**src/rtl/stream_pkg.sv**
```systemverilog
// Shared definitions for the 128-bit beat stream producers.
//   BEAT_W          : width of one output beat.
//   LEGAL_IN_W      : input word widths that divide a beat evenly.
//   in_width_legal(): elaboration-time check that a word width is in that list.
//   state_e         : packer FSM states.
package stream_pkg;

  localparam int BEAT_W = 128;

  localparam int N_LEGAL = 4;
  localparam int LEGAL_IN_W [N_LEGAL] = '{8, 16, 32, 64};

  function automatic bit in_width_legal(input int w);
    bit ok;
    ok = 1'b0;
    for (int i = 0; i < N_LEGAL; i++) begin
      if (LEGAL_IN_W[i] == w) ok = 1'b1;
    end
    return ok;
  endfunction

  typedef enum logic {
    ST_IDLE = 1'b0,
    ST_FILL = 1'b1
  } state_e;

endpackage

```
**src/rtl/stream_pack128_if.sv**
```systemverilog
// Bundle of all packet-stream signals around stream_pack128.
//   Word side   : sop_in, eop_in, valid_in, data_in (to packer), ready_out (from packer)
//   Beat side   : sop_out, eop_out, valid_out, data_out, last_words (from packer),
//                 ready_in (to packer)
//   Status      : err_out (from packer), sticky framing error
// Modports: slave = the packer, master = whoever drives words / sinks beats.
interface stream_pack128_if
  import stream_pkg::*;
#(
  parameter int IN_WIDTH = 32
);
  localparam int WORDS = BEAT_W / IN_WIDTH;
  localparam int CNT_W = $clog2(WORDS) + 1;

  logic                sop_in;
  logic                eop_in;
  logic                valid_in;
  logic [IN_WIDTH-1:0] data_in;
  logic                ready_out;

  logic                sop_out;
  logic                eop_out;
  logic                valid_out;
  logic [BEAT_W-1:0]   data_out;
  logic [CNT_W-1:0]    last_words;
  logic                ready_in;

  logic                err_out;

  modport slave (
    input  sop_in, eop_in, valid_in, data_in, ready_in,
    output ready_out, sop_out, eop_out, valid_out, data_out, last_words, err_out
  );

  modport master (
    output sop_in, eop_in, valid_in, data_in, ready_in,
    input  ready_out, sop_out, eop_out, valid_out, data_out, last_words, err_out
  );

endinterface

```
**src/rtl/beat_out_reg.sv**
```systemverilog
// Output stage for a 128-bit beat producer: one register holding
// data/sop/eop/last_words/valid with a load/drain handshake.
//   clk, rst     : clock, synchronous active-high reset
//   load         : producer writes a new beat this cycle (only when can_load)
//   load_*       : beat contents to write
//   ready_in     : downstream accepts the held beat
//   can_load     : register is empty or draining this cycle
//   valid/data/sop/eop/last_words : registered beat
module beat_out_reg #(
  parameter int DATA_W   = 128,
  parameter int CNT_W    = 3,
  parameter int LAST_RST = 4
) (
  input  logic              clk,
  input  logic              rst,
  input  logic              load,
  input  logic [DATA_W-1:0] load_data,
  input  logic              load_sop,
  input  logic              load_eop,
  input  logic [CNT_W-1:0]  load_last,
  input  logic              ready_in,
  output logic              can_load,
  output logic              valid,
  output logic [DATA_W-1:0] data,
  output logic              sop,
  output logic              eop,
  output logic [CNT_W-1:0]  last_words
);

  logic              vld_p1;
  logic [DATA_W-1:0] data_p1;
  logic              sop_p1;
  logic              eop_p1;
  logic [CNT_W-1:0]  last_p1;

  // A new beat may enter while the old one leaves (back-to-back beats).
  assign can_load = !vld_p1 || ready_in;

  // ---- stage p1: output register ----
  always_ff @(posedge clk) begin
    if (rst) begin
      vld_p1  <= 1'b0;
      data_p1 <= '0;
      sop_p1  <= 1'b0;
      eop_p1  <= 1'b0;
      last_p1 <= CNT_W'(LAST_RST);
    end else if (load) begin
      vld_p1  <= 1'b1;
      data_p1 <= load_data;
      sop_p1  <= load_sop;
      eop_p1  <= load_eop;
      last_p1 <= load_last;
    end else if (vld_p1 && ready_in) begin
      vld_p1  <= 1'b0;
    end
  end

  assign valid      = vld_p1;
  assign data       = data_p1;
  assign sop        = sop_p1;
  assign eop        = eop_p1;
  assign last_words = last_p1;

endmodule

```
**src/rtl/stream_pack128.sv**
```systemverilog
// Packs a packet-framed IN_WIDTH-bit word stream into 128-bit beats, LSB-first
// (earliest word in data_out[IN_WIDTH-1:0]). Partial final beats are
// zero-padded and report their word count on last_words.
//   clk, rst : clock, synchronous active-high reset
//   bus      : stream_pack128_if.slave (word input, beat output, err_out)
module stream_pack128
  import stream_pkg::*;
#(
  parameter int IN_WIDTH = 32
) (
  input  logic           clk,
  input  logic           rst,
  stream_pack128_if.slave bus
);

  localparam int WORDS = BEAT_W / IN_WIDTH;
  localparam int CNT_W = $clog2(WORDS) + 1;
  localparam int IDX_W = $clog2(WORDS);

  if (!in_width_legal(IN_WIDTH)) begin : g_bad_width
    $error("stream_pack128: IN_WIDTH %0d must be 8, 16, 32 or 64", IN_WIDTH);
  end

  // Word `word` placed into slot `idx` of `base`, other slots untouched.
  function automatic logic [BEAT_W-1:0] insert_word(
    input logic [BEAT_W-1:0]   base,
    input logic [IDX_W-1:0]    idx,
    input logic [IN_WIDTH-1:0] word
  );
    logic [BEAT_W-1:0] r;
    r = base;
    for (int i = 0; i < WORDS; i++) begin
      if (IDX_W'(i) == idx) r[i*IN_WIDTH +: IN_WIDTH] = word;
    end
    return r;
  endfunction

  state_e            state, state_d;
  logic [BEAT_W-1:0] asm_data, asm_data_d;
  logic [IDX_W-1:0]  asm_cnt, asm_cnt_d;
  logic              asm_sop, asm_sop_d;
  logic              err, err_d;

  logic              can_load;
  logic              accept;
  logic              start_pkt;
  logic [IDX_W-1:0]  slot_idx;
  logic [BEAT_W-1:0] ins_data;
  logic              close_beat;

  logic              load;
  logic [BEAT_W-1:0] ld_data;
  logic              ld_sop;
  logic              ld_eop;
  logic [CNT_W-1:0]  ld_last;

  assign bus.ready_out = !rst && can_load;
  assign accept        = bus.valid_in && bus.ready_out;

  // Any sop restarts assembly at slot 0 on a clean (zero) beat, which is
  // also what drops the partial words of an interrupted packet.
  assign start_pkt  = bus.sop_in;
  assign slot_idx   = start_pkt ? '0 : asm_cnt;
  assign ins_data   = insert_word(start_pkt ? '0 : asm_data, slot_idx, bus.data_in);
  assign close_beat = bus.eop_in || (slot_idx == IDX_W'(WORDS - 1));

  always_comb begin
    state_d    = state;
    asm_data_d = asm_data;
    asm_cnt_d  = asm_cnt;
    asm_sop_d  = asm_sop;
    err_d      = err;
    load       = 1'b0;
    ld_data    = ins_data;
    ld_sop     = start_pkt || asm_sop;
    ld_eop     = bus.eop_in;
    ld_last    = {1'b0, slot_idx} + CNT_W'(1);

    if (accept) begin
      if (state == ST_IDLE && !start_pkt) begin
        // Orphan word between packets: discard.
        err_d = 1'b1;
      end else begin
        if (state == ST_FILL && start_pkt) err_d = 1'b1;
        if (close_beat) begin
          load       = 1'b1;
          asm_data_d = '0;
          asm_cnt_d  = '0;
          asm_sop_d  = 1'b0;
          // A full beat without eop keeps the packet open.
          state_d    = bus.eop_in ? ST_IDLE : ST_FILL;
        end else begin
          asm_data_d = ins_data;
          asm_cnt_d  = slot_idx + IDX_W'(1);
          asm_sop_d  = start_pkt || asm_sop;
          state_d    = ST_FILL;
        end
      end
    end
  end

  // ---- stage p0: assembly register and FSM ----
  always_ff @(posedge clk) begin
    if (rst) begin
      state    <= ST_IDLE;
      asm_data <= '0;
      asm_cnt  <= '0;
      asm_sop  <= 1'b0;
      err      <= 1'b0;
    end else begin
      state    <= state_d;
      asm_data <= asm_data_d;
      asm_cnt  <= asm_cnt_d;
      asm_sop  <= asm_sop_d;
      err      <= err_d;
    end
  end

  assign bus.err_out = err;

  beat_out_reg #(
    .DATA_W  (BEAT_W),
    .CNT_W   (CNT_W),
    .LAST_RST(WORDS)
  ) u_out (
    .clk       (clk),
    .rst       (rst),
    .load      (load),
    .load_data (ld_data),
    .load_sop  (ld_sop),
    .load_eop  (ld_eop),
    .load_last (ld_last),
    .ready_in  (bus.ready_in),
    .can_load  (can_load),
    .valid     (bus.valid_out),
    .data      (bus.data_out),
    .sop       (bus.sop_out),
    .eop       (bus.eop_out),
    .last_words(bus.last_words)
  );

endmodule

```
**src/flat_wrapper.sv**
```systemverilog
// flat-port wrapper written by rule: the top's interface ports become plain ports
module stream_pack128_flat import stream_pkg::*;
#(
  parameter int IN_WIDTH = 32
)
  (clk, rst, bus_sop_in, bus_eop_in, bus_valid_in, bus_data_in, bus_ready_in, bus_ready_out, bus_sop_out, bus_eop_out, bus_valid_out, bus_data_out, bus_last_words, bus_err_out);
  stream_pack128_if #(.IN_WIDTH(IN_WIDTH)) bus_i ();
  input  logic clk;
  input  logic rst;
  input wire logic [$bits(bus_i.sop_in)-1:0] bus_sop_in;
  input wire logic [$bits(bus_i.eop_in)-1:0] bus_eop_in;
  input wire logic [$bits(bus_i.valid_in)-1:0] bus_valid_in;
  input wire logic [$bits(bus_i.data_in)-1:0] bus_data_in;
  input wire logic [$bits(bus_i.ready_in)-1:0] bus_ready_in;
  output wire logic [$bits(bus_i.ready_out)-1:0] bus_ready_out;
  output wire logic [$bits(bus_i.sop_out)-1:0] bus_sop_out;
  output wire logic [$bits(bus_i.eop_out)-1:0] bus_eop_out;
  output wire logic [$bits(bus_i.valid_out)-1:0] bus_valid_out;
  output wire logic [$bits(bus_i.data_out)-1:0] bus_data_out;
  output wire logic [$bits(bus_i.last_words)-1:0] bus_last_words;
  output wire logic [$bits(bus_i.err_out)-1:0] bus_err_out;
  assign bus_i.sop_in = bus_sop_in;
  assign bus_i.eop_in = bus_eop_in;
  assign bus_i.valid_in = bus_valid_in;
  assign bus_i.data_in = bus_data_in;
  assign bus_i.ready_in = bus_ready_in;
  assign bus_ready_out = bus_i.ready_out;
  assign bus_sop_out = bus_i.sop_out;
  assign bus_eop_out = bus_i.eop_out;
  assign bus_valid_out = bus_i.valid_out;
  assign bus_data_out = bus_i.data_out;
  assign bus_last_words = bus_i.last_words;
  assign bus_err_out = bus_i.err_out;
  stream_pack128 #(.IN_WIDTH(IN_WIDTH)) u_core (.clk(clk), .rst(rst), .bus(bus_i));
endmodule
```
**config.mk**
```make
export PLATFORM = asap7
export DESIGN_NAME = stream_pack128_flat
export DESIGN_NICKNAME = d
export VERILOG_FILES = /design/src/rtl/stream_pkg.sv /design/src/rtl/stream_pack128_if.sv /design/src/rtl/beat_out_reg.sv /design/src/rtl/stream_pack128.sv /design/src/flat_wrapper.sv
export SDC_FILE = /design/constraint.sdc
export NUM_CORES = 1
export LEC_CHECK = 0
export ABC_CLOCK_PERIOD_IN_PS = 670
export BUFFER_PORTS_ARGS = -buffer_cell BUFx2_ASAP7_75t_R
export CORE_ASPECT_RATIO = 1.1
export CORE_MARGIN = 2
export CORE_UTILIZATION = 45
export CORNER = BC
export DETAILED_ROUTE_END_ITERATION = 8
export PLACE_DENSITY_LB_ADDON = 0.25
export SLEW_MARGIN = 20
export SYNTH_ARGS = -nofsm -noshare
export SYNTH_HDL_FRONTEND = slang
export SYNTH_HIERARCHICAL = 1
export SYNTH_MINIMUM_KEEP_SIZE = 0
export SYNTH_SLANG_ARGS = --single-unit
```
**constraint.sdc**
```tcl
# times in ps, capacitances in fF
create_clock -name clk -period 670 [get_ports clk]
set_input_delay 33.5 -clock clk [delete_from_list [all_inputs] [get_ports clk]]
set_output_delay 33.5 -clock clk [all_outputs]
set_load 2 [all_outputs]
```
==> summary.txt, run 1 <==
Critical path
  – Worst Path Required: between 700 and 800 ps
  – Critical path endpoint: u_core/asm_data[60]
  – Crit-path cells: OR3x2 > BUFx3 > AND3x2 > BUFx3 > AO31x2
  – Max FO, Critical Path: 65
  – Most common cell on crit path: BUFx3
  – Worst path max stage delay: around 110 ps
  – Worst r2r dst: u_core/asm_data[60]
  – Critical-path top delay cell: DFFHQNx1
  – Crit path DAT: roughly 470 ps
  – Reg2reg setup slack: ~250 ps
  – Worst setup SP type: register
  – Kind of critical path: reg2reg
  – Crit end category: register
  – Worst Setup SP: u_core/asm_cnt[0]
  – Worst r2r src: u_core/asm_cnt[0]
  – R2R cell count: 5

Logic synthesis
  – Top-count cell post-synth: DFFHQNx1
  – Ys async rst share: 0
  – Adder-cell share of the synthesized area: 0
  – Seq cells post-synth: about 270
  – Post-synthesis compound-gate area fraction: 0.2629
  – Synth Instances: about 1,400
  – Top cells by count, synth: 267 x DFFHQNx1, 173 x INVx1, 138 x NAND2x1
  – Synth cell types: 30
  – Avg Cell Area, Syn: ~0.14 sq um
  – Most used flip-flop cell after synthesis: DFFHQNx1
  – Synth top area share: 0.4022
  – XOR/XNOR Fraction of Synth Area: 0.001657
  – Area share of and/or/nand/nor cells after synthesis: 0.2231
  – Ranking of synthesized cells by area: DFFHQNx1 40%, OA211x2 8.0%, AO31x2 7.7%, NAND2x1 6.2%, NOR3x1 5.3%
  – Sequential element share of the synthesized area: 0.4022
  – Main combinational cell family by area after synthesis: compound AO/OA/AOI/OAI gates
  – Post-Syn Area: ~190 sq um
  – Yosys top cell by area: DFFHQNx1
  – Syn_nets: between 1,000 and 1,500
  – Ys Warns: 34

Clocking
  – CTS resizes: 0
  – H-tree depth: 1
  – Clock latency on the worst-skew pair: approximately 66 ps
  – CTS buffer count: 15
  – Clock Path Buffers: 3
  – CTS tree: done
  – Clock root cell: BUFx8
  – Worst-path clk slew: roughly 15 ps
  – CTS sink cnt: 267

Placed design
  – DP Worst Slack: approximately 250 ps
  – DP Cell Count: between 1,500 and 2,000
  – Port Buf Inserts: about 170
  – DP Area: around 200 sq um
  – Dpl hpwl: 2946 microns
  – Routability cong.: 0.5405

Pwr
  – Tot Pwr: around 1200 uW
  – Power Density: 5849 nW/um^2
  – Worst VDD drop: 2.176 mV
  – Leakage: between 0.1 and 0.15 uW

Timing
  – Fin Setup TNS: 0 ps
  – Tcrit/Tclk final: 0.6277
  – Final Hold Vio Count: 0
  – Final worst slack: ~250 ps
  – Unrepaired setup endpoints after global routing: false
  – Relative slew slack: 0.2191
  – Final min period: between 400 and 500 ps
  – Final setup fails: 0
  – Clock Skews: about 8 ps
  – Slew @ Worst Pin: roughly 250 ps
  – Peak Freq: roughly 2.4 GHz
  – Fin. max-slew vios: 0

Die
  – Die H: 25.75 microns
  – Initial core utilization: 0.4604
  – IO Count: 174
  – Core footprint: 420.4 sq um
  – Row count: 79
  – Die ar.: a little over 600 sq um
  – Die Wd: 23.77 microns

GRT
  – First-pass GRT wire length: between 6000 and 7000 microns
  – GRT Total Usage: 0.08317
  – Largest net degree at the start of global routing: 162
  – Number of global-route vias before repair: 11,080
  – GRT overflow: 0

Drt
  – WL final: roughly 4500 microns
  – DRC Markers: 0
  – WL/cell: 2.702 microns
  – Iter 0 DRT Violations: slightly above 400
  – Post-DRT Antenna Nets: 0
  – Vias per inst: approximately 7.5
  – DR top layer: M5
  – WL M4: ~370 microns
  – First-pass DRT Iterations: 4
  – M2 wire length: 1911 microns
  – Vias: roughly 13,000
  – M3 wire length: between 2000 and 2500 microns

Cells and area
  – Non-Filler Instances: 1,666
  – Diodes inserted: 0
  – Nets@finish: between 1,500 and 2,000
  – Final instance area: about 210 sq um
  – Area Growth Syn to Fin: 7.743%
  – Share of cells above drive strength 1: 0.3534

Status
  – Status: finished, final reports clean

Min path
  – Hold Crit Class: in2reg
  – Hold depth: 3

Flow run
  – Max cap viols: 0
## stage by stage
stage,hold WS (ps),util
2_1_floorplan,28.23,-
3_5_place_dp,39.72,0.4728
5_1_grt,2.901,0.4961
3_3_place_gp,39.79,0.4728
4_1_cts,4.637,0.4928
6_report,5.349,0.4961
## area by class of cell
type                    instances  area, sq um
flip-flops and latches        267        77.86
clock inverters                 3       0.3208
fillers                      2161        211.9
inverters                     177        7.859
clock buffers                  23        5.526
well taps                     158        4.607
multi-input cells             812        94.45
repair buffers                226        17.93
## routing by layer
layer / GRT usage / vias up
M1: - / 4945
M2: 0.2019 / 6910
M3: 0.1639 / 585
M4: 0.02471 / 110
M5: 0.01405 / 0
M6: 0 / 0
M7: 0 / -
## power by group
part           switching [uW]  total (uW)  leakage, uW  internal (uW)
combinational            85.7         139       0.0766           52.8
clock                     216         447      0.00562            231
sequential               12.0         634       0.0439            622
## cells in the final DEF (no fill, tap or decap), types with 4 or more instances in the layout
cell,instances
AND4x1,64
AO21x1,99
AO31x2,64
AO32x1,32
BUFx16f,15
BUFx2,209
BUFx3,11
BUFx6f,5
DFFHQNx1,267
INVx1,172
INVx2,4
NAND2x1,138
NOR2x1,100
NOR2x2,30
NOR3x1,64
OA211x2,133
OA21x2,34
OAI21x1,33
OR2x2,5
## worst min path at each step
stage / startpoint / endpoint / slack [ps]
3_3_place_gp: u_core/asm_data[96] / u_core/asm_data[96] / 40
5_1_grt: bus_data_in[27] / u_core/asm_data[27] / 3
6_report: bus_data_in[27] / u_core/asm_data[27] / 5
4_1_cts: bus_data_in[29] / u_core/asm_data[29] / 5
3_5_place_dp: u_core/asm_data[97] / u_core/asm_data[97] / 40
2_1_floorplan: rst / u_core/u_out/valid / 28
## critical path, delay by kind of cell (launching register included)
| family | cells | cell delay [ps] |
|---|---|---|
| simple gates | 2 | 129 |
| buf+inv | 2 | 115 |
| flops | 1 | 115 |
| compound gates | 1 | 21 |
## state kept, by name (all words and copies together) (netlist names)
signal                   flops
u_core/bus.err_out           1
u_core/u_out/eop             1
u_core/state                 1
u_core/u_out/valid           1
u_core/asm_cnt               2
u_core/u_out/sop             1
u_core/u_out/data          128
u_core/asm_sop               1
u_core/u_out/last_words      3
u_core/asm_data            128
## repair_timing
action,in CTS,in global routing
endpoints found under the hold margin,36,0
hold buffers,35,0
setup buffers,0,0
## logic make-up after synthesis
family,after synthesis
simple gates,409
compound gates,401
buf+inv,317
flops,267
xor+xnor,2
Note: power is estimated with default switching activity, not from simulation.
==> run 2: changes to the inputs <==
--- a/config.mk
+++ b/config.mk
@@ -5,7 +5,8 @@
 export SDC_FILE = /design/constraint.sdc
 export NUM_CORES = 1
 export LEC_CHECK = 0
-export ABC_CLOCK_PERIOD_IN_PS = 670
+export ABC_AREA = 1
+export ABC_CLOCK_PERIOD_IN_PS = 420
 export BUFFER_PORTS_ARGS = -buffer_cell BUFx2_ASAP7_75t_R
 export CORE_ASPECT_RATIO = 1.1
 export CORE_MARGIN = 2
==> constraint.sdc (replaced) <==
# times in ps, capacitances in fF
create_clock -name clk -period 420 [get_ports clk]
set_input_delay 21 -clock clk [delete_from_list [all_inputs] [get_ports clk]]
set_output_delay 21 -clock clk [all_outputs]
set_load 2 [all_outputs]
==> summary.txt, run 2 <==
Timing
  – Final Hold Vio Count: 0 (unchanged)
  – Final min period: 310.5 ps (-110.1 ps)
  – Peak Freq: 3.221 GHz (+35%)
  – Relative slew slack: 0.2281 (+0.008903)
  – Fin Setup TNS: 0 ps (unchanged)
  – Slew @ Worst Pin: 247.0 ps (-2.849 ps)
  – Final setup fails: 0 (unchanged)
  – Unrepaired setup endpoints after global routing: false
  – Tcrit/Tclk final: 0.7393 (+0.1116)
  – Fin. max-slew vios: 0 (unchanged)
  – Clock Skews: 5.701 ps (-2.456 ps)

Clocking
  – CTS sink cnt: 267 (unchanged)
  – Hold buffers post-CTS: 32 (-8.6%)
  – Worst-path clk slew: 13 ps (-2 ps)
  – Post-CTS Setup Bufs: 0 (unchanged)
  – Clock latency on the worst-skew pair: 65 ps (-2 ps)
  – CTS buffer count: 16 (+1)
  – CTS tree: done
  – CTS resizes: 0 (unchanged)
  – Clock root cell: BUFx8
  – H-tree depth: 1 (unchanged)
  – Clock Path Buffers: 3 (unchanged)

Cells and area
  – Fillers: 2,511 (+16%)
  – Multi-input logic area: 117.9 sq um (+25%)
  – Diodes inserted: 0 (unchanged)
  – Register area: 77.86 sq um (unchanged)
  – Most common library cell in the layout ignoring fill and taps: NOR2x1
  – Nets@finish: 1,940 (+26%)
  – Commonest non-fill, non-tap cells in the layout: 333 x NOR2x1, 267 x DFFHQNx1, 265 x NAND2x1, 208 x BUFx2, 207 x INVx1
  – Share of cells above drive strength 1: 0.1480 (-0.2054)
  – Area Growth Syn to Fin: 9.102%
  – Final instance area: 236.6 sq um (+13%)

Drt
  – WL final: 5287 microns (+17%)
  – M2 wire length: 2115 microns (+11%)
  – Post-DRT Antenna Nets: 0 (unchanged)
  – WL M4: 473 microns (+29%)
  – Iter 0 DRT Violations: 279 (-31%)
  – M3 wire length: 2619 microns (+24%)
  – First-pass DRT Iterations: 4 (unchanged)
  – Vias per inst: 7.085 (-6.0%)
  – Vias: 14,740 (+17%)
  – WL/cell: 2.542 microns (-5.9%)
  – DRC Markers: 0 (unchanged)

Logic synthesis
  – Ys async rst share: 0 (unchanged)
  – Ys Warns: 34 (unchanged)
  – Synth Instances: 1,784 (+28%)
  – Most used flip-flop cell after synthesis: DFFHQNx1
  – Top cells by count, synth: 335 x NOR2x1, 267 x DFFHQNx1, 266 x NAND2x1
  – Post-Syn Area: 216.9 sq um (+12%)
  – Sequential element share of the synthesized area: 0.3590 (-0.04326)
  – Yosys top cell by area: DFFHQNx1
  – Seq cells post-synth: 267 (unchanged)
  – Synth cell types: 22 (-27%)
  – Avg Cell Area, Syn: 0.1216 sq um (-12%)
  – Top-count cell post-synth: NOR2x1
  – Ranking of synthesized cells by area: DFFHQNx1 36%, NOR2x1 14%, NAND2x1 11%, OAI21x1 11%, AOI21x1 8.9%
  – Synth top area share: 0.3590 (-0.04326)
  – Syn_nets: 1,822 (+27%)

Critical path
  – Crit path DAT: 362 ps (-112 ps)
  – Worst r2r src: u_core/u_out/valid
  – Worst setup SP type: register
  – Kind of critical path: reg2reg
  – Crit end category: register
  – Worst Path Required: 472 ps (-252 ps)
  – Worst r2r dst: u_core/u_out/data[95]
  – R2R cell count: 11 (+6)
  – Reg2reg setup slack: 110 ps (-140 ps)
  – Max FO, Critical Path: 38 (-42%)

GRT
  – GRT Total Usage: 0.09116 (+0.007992)
  – Number of global-route vias before repair: 13,330 (+20%)
  – First-pass GRT wire length: 7833 microns (+20%)
  – Largest net degree at the start of global routing: 99 (-39%)
  – GRT overflow: 0 (unchanged)

Status
  – Status: finished, final reports clean

Pwr
  – Tot Pwr: 2106 uW (+73%)
  – Worst VDD drop: 3.343 mV (+54%)
  – Leakage: 0.1504 uW (+19%)
  – Power Density: 8901 nW/um^2 (+52%)

Die
  – Die Wd: 24.93 microns (+4.9%)
  – Die H: 27.03 microns (+4.9%)
  – Row count: 84 (+6.3%)
  – Core footprint: 472.7 sq um (+12%)
  – Die ar.: 673.8 sq um (+10%)
  – Initial core utilization: 0.4588 (-0.001617)
  – IO Count: 174 (unchanged)

Min path
  – Worst hold path endpoint: u_core/u_out/data[27]
  – Hold Crit Class: in2reg
  – Hold depth: 5 (+2)
  – Worst Min Path Start: bus_data_in[27]

Placed design
  – Dpl hpwl: 3473 microns (+18%)
  – Routability cong.: 0.5548 (+2.6%)
  – DP Area: 226.0 sq um (+14%)
  – Port Buf Inserts: 173 (unchanged)

Flow run
  – Max cap viols: 0 (unchanged)
run 2: changes by cell type in the layout (fill, tap and decap cells not counted), moves of 35 or more:
cell,previous run,this run
NAND3x1,0,65
OAI21x1,33,196
NOR2x1,100,333
OA211x2,133,0
NAND2x1,138,265
AOI21x1,2,166
AND4x1,64,0
AO31x2,64,0
INVx1,172,207
NOR3x1,64,0
run 2: worst max-delay path by stage:
stage                                   from               endpoint  slack [ps]
after floorplan           u_core/u_out/valid  u_core/u_out/data[55]         169
final                     u_core/u_out/valid  u_core/u_out/data[95]         110
after global routing      u_core/u_out/valid  u_core/u_out/data[33]         102
after detailed placement                 rst  u_core/u_out/data[41]         102
after CTS                 u_core/u_out/valid  u_core/u_out/data[36]         110
after global placement                   rst  u_core/u_out/data[33]         118
run 2: metrics by stage:
step / worst slack [ps] / hold slack, ps / util / cells
4_1_cts: 110.1 / 0.01276 / 0.4989 / 2076
2_1_floorplan: 169.2 / 15.73 / - / 1784
5_1_grt: 101.7 / 0.4320 / 0.5006 / 2080
3_3_place_gp: 118.5 / 41.78 / 0.4782 / 2016
3_5_place_dp: 102.4 / 42.01 / 0.4782 / 2016
6_report: 109.5 / 3.672 / 0.5006 / 2080
run 2: report_power, final:
group / internal, uW / switching, uW
Clock: 494 / 360
Combinational: 73.9 / 181
Sequential: 990 / 7.65
run 2: kinds of logic after synthesis:
logic type | synth area share
buf+inv | 0.09902
simple gates | 0.3060
compound gates | 0.2360
flops | 0.3590
run 2: layout make-up:
type / instances / share of cell area
multi-input combinational: 1166 / 0.4981
tap: 168 / 0.02070
timing repair buffer: 240 / 0.08102
inverter: 211 / 0.03962
clock inverter: 2 / 0.0007394
sequential: 267 / 0.3290
clock buffer: 26 / 0.03081
run 2: per-layer routing:
layer | global-route usage | share of wire
M7 | 0 | 0
M6 | 0 | 0
M5 | 0.01209 | 0.015
M4 | 0.02831 | 0.089
M3 | 0.1877 | 0.50
M2 | 0.2126 | 0.40
run 2: worst max-delay path, stage by stage, from the launching register on:
cell	delay [ps]
DFFHQNx1	36
INVx1	11
NAND2x1	13
INVx1	10
NOR2x1	15
NAND3x2	17
NOR2x2	14
INVx5	18
BUFx16f	33
BUFx6f	35
NOR2x1	15
NOR2x1	10
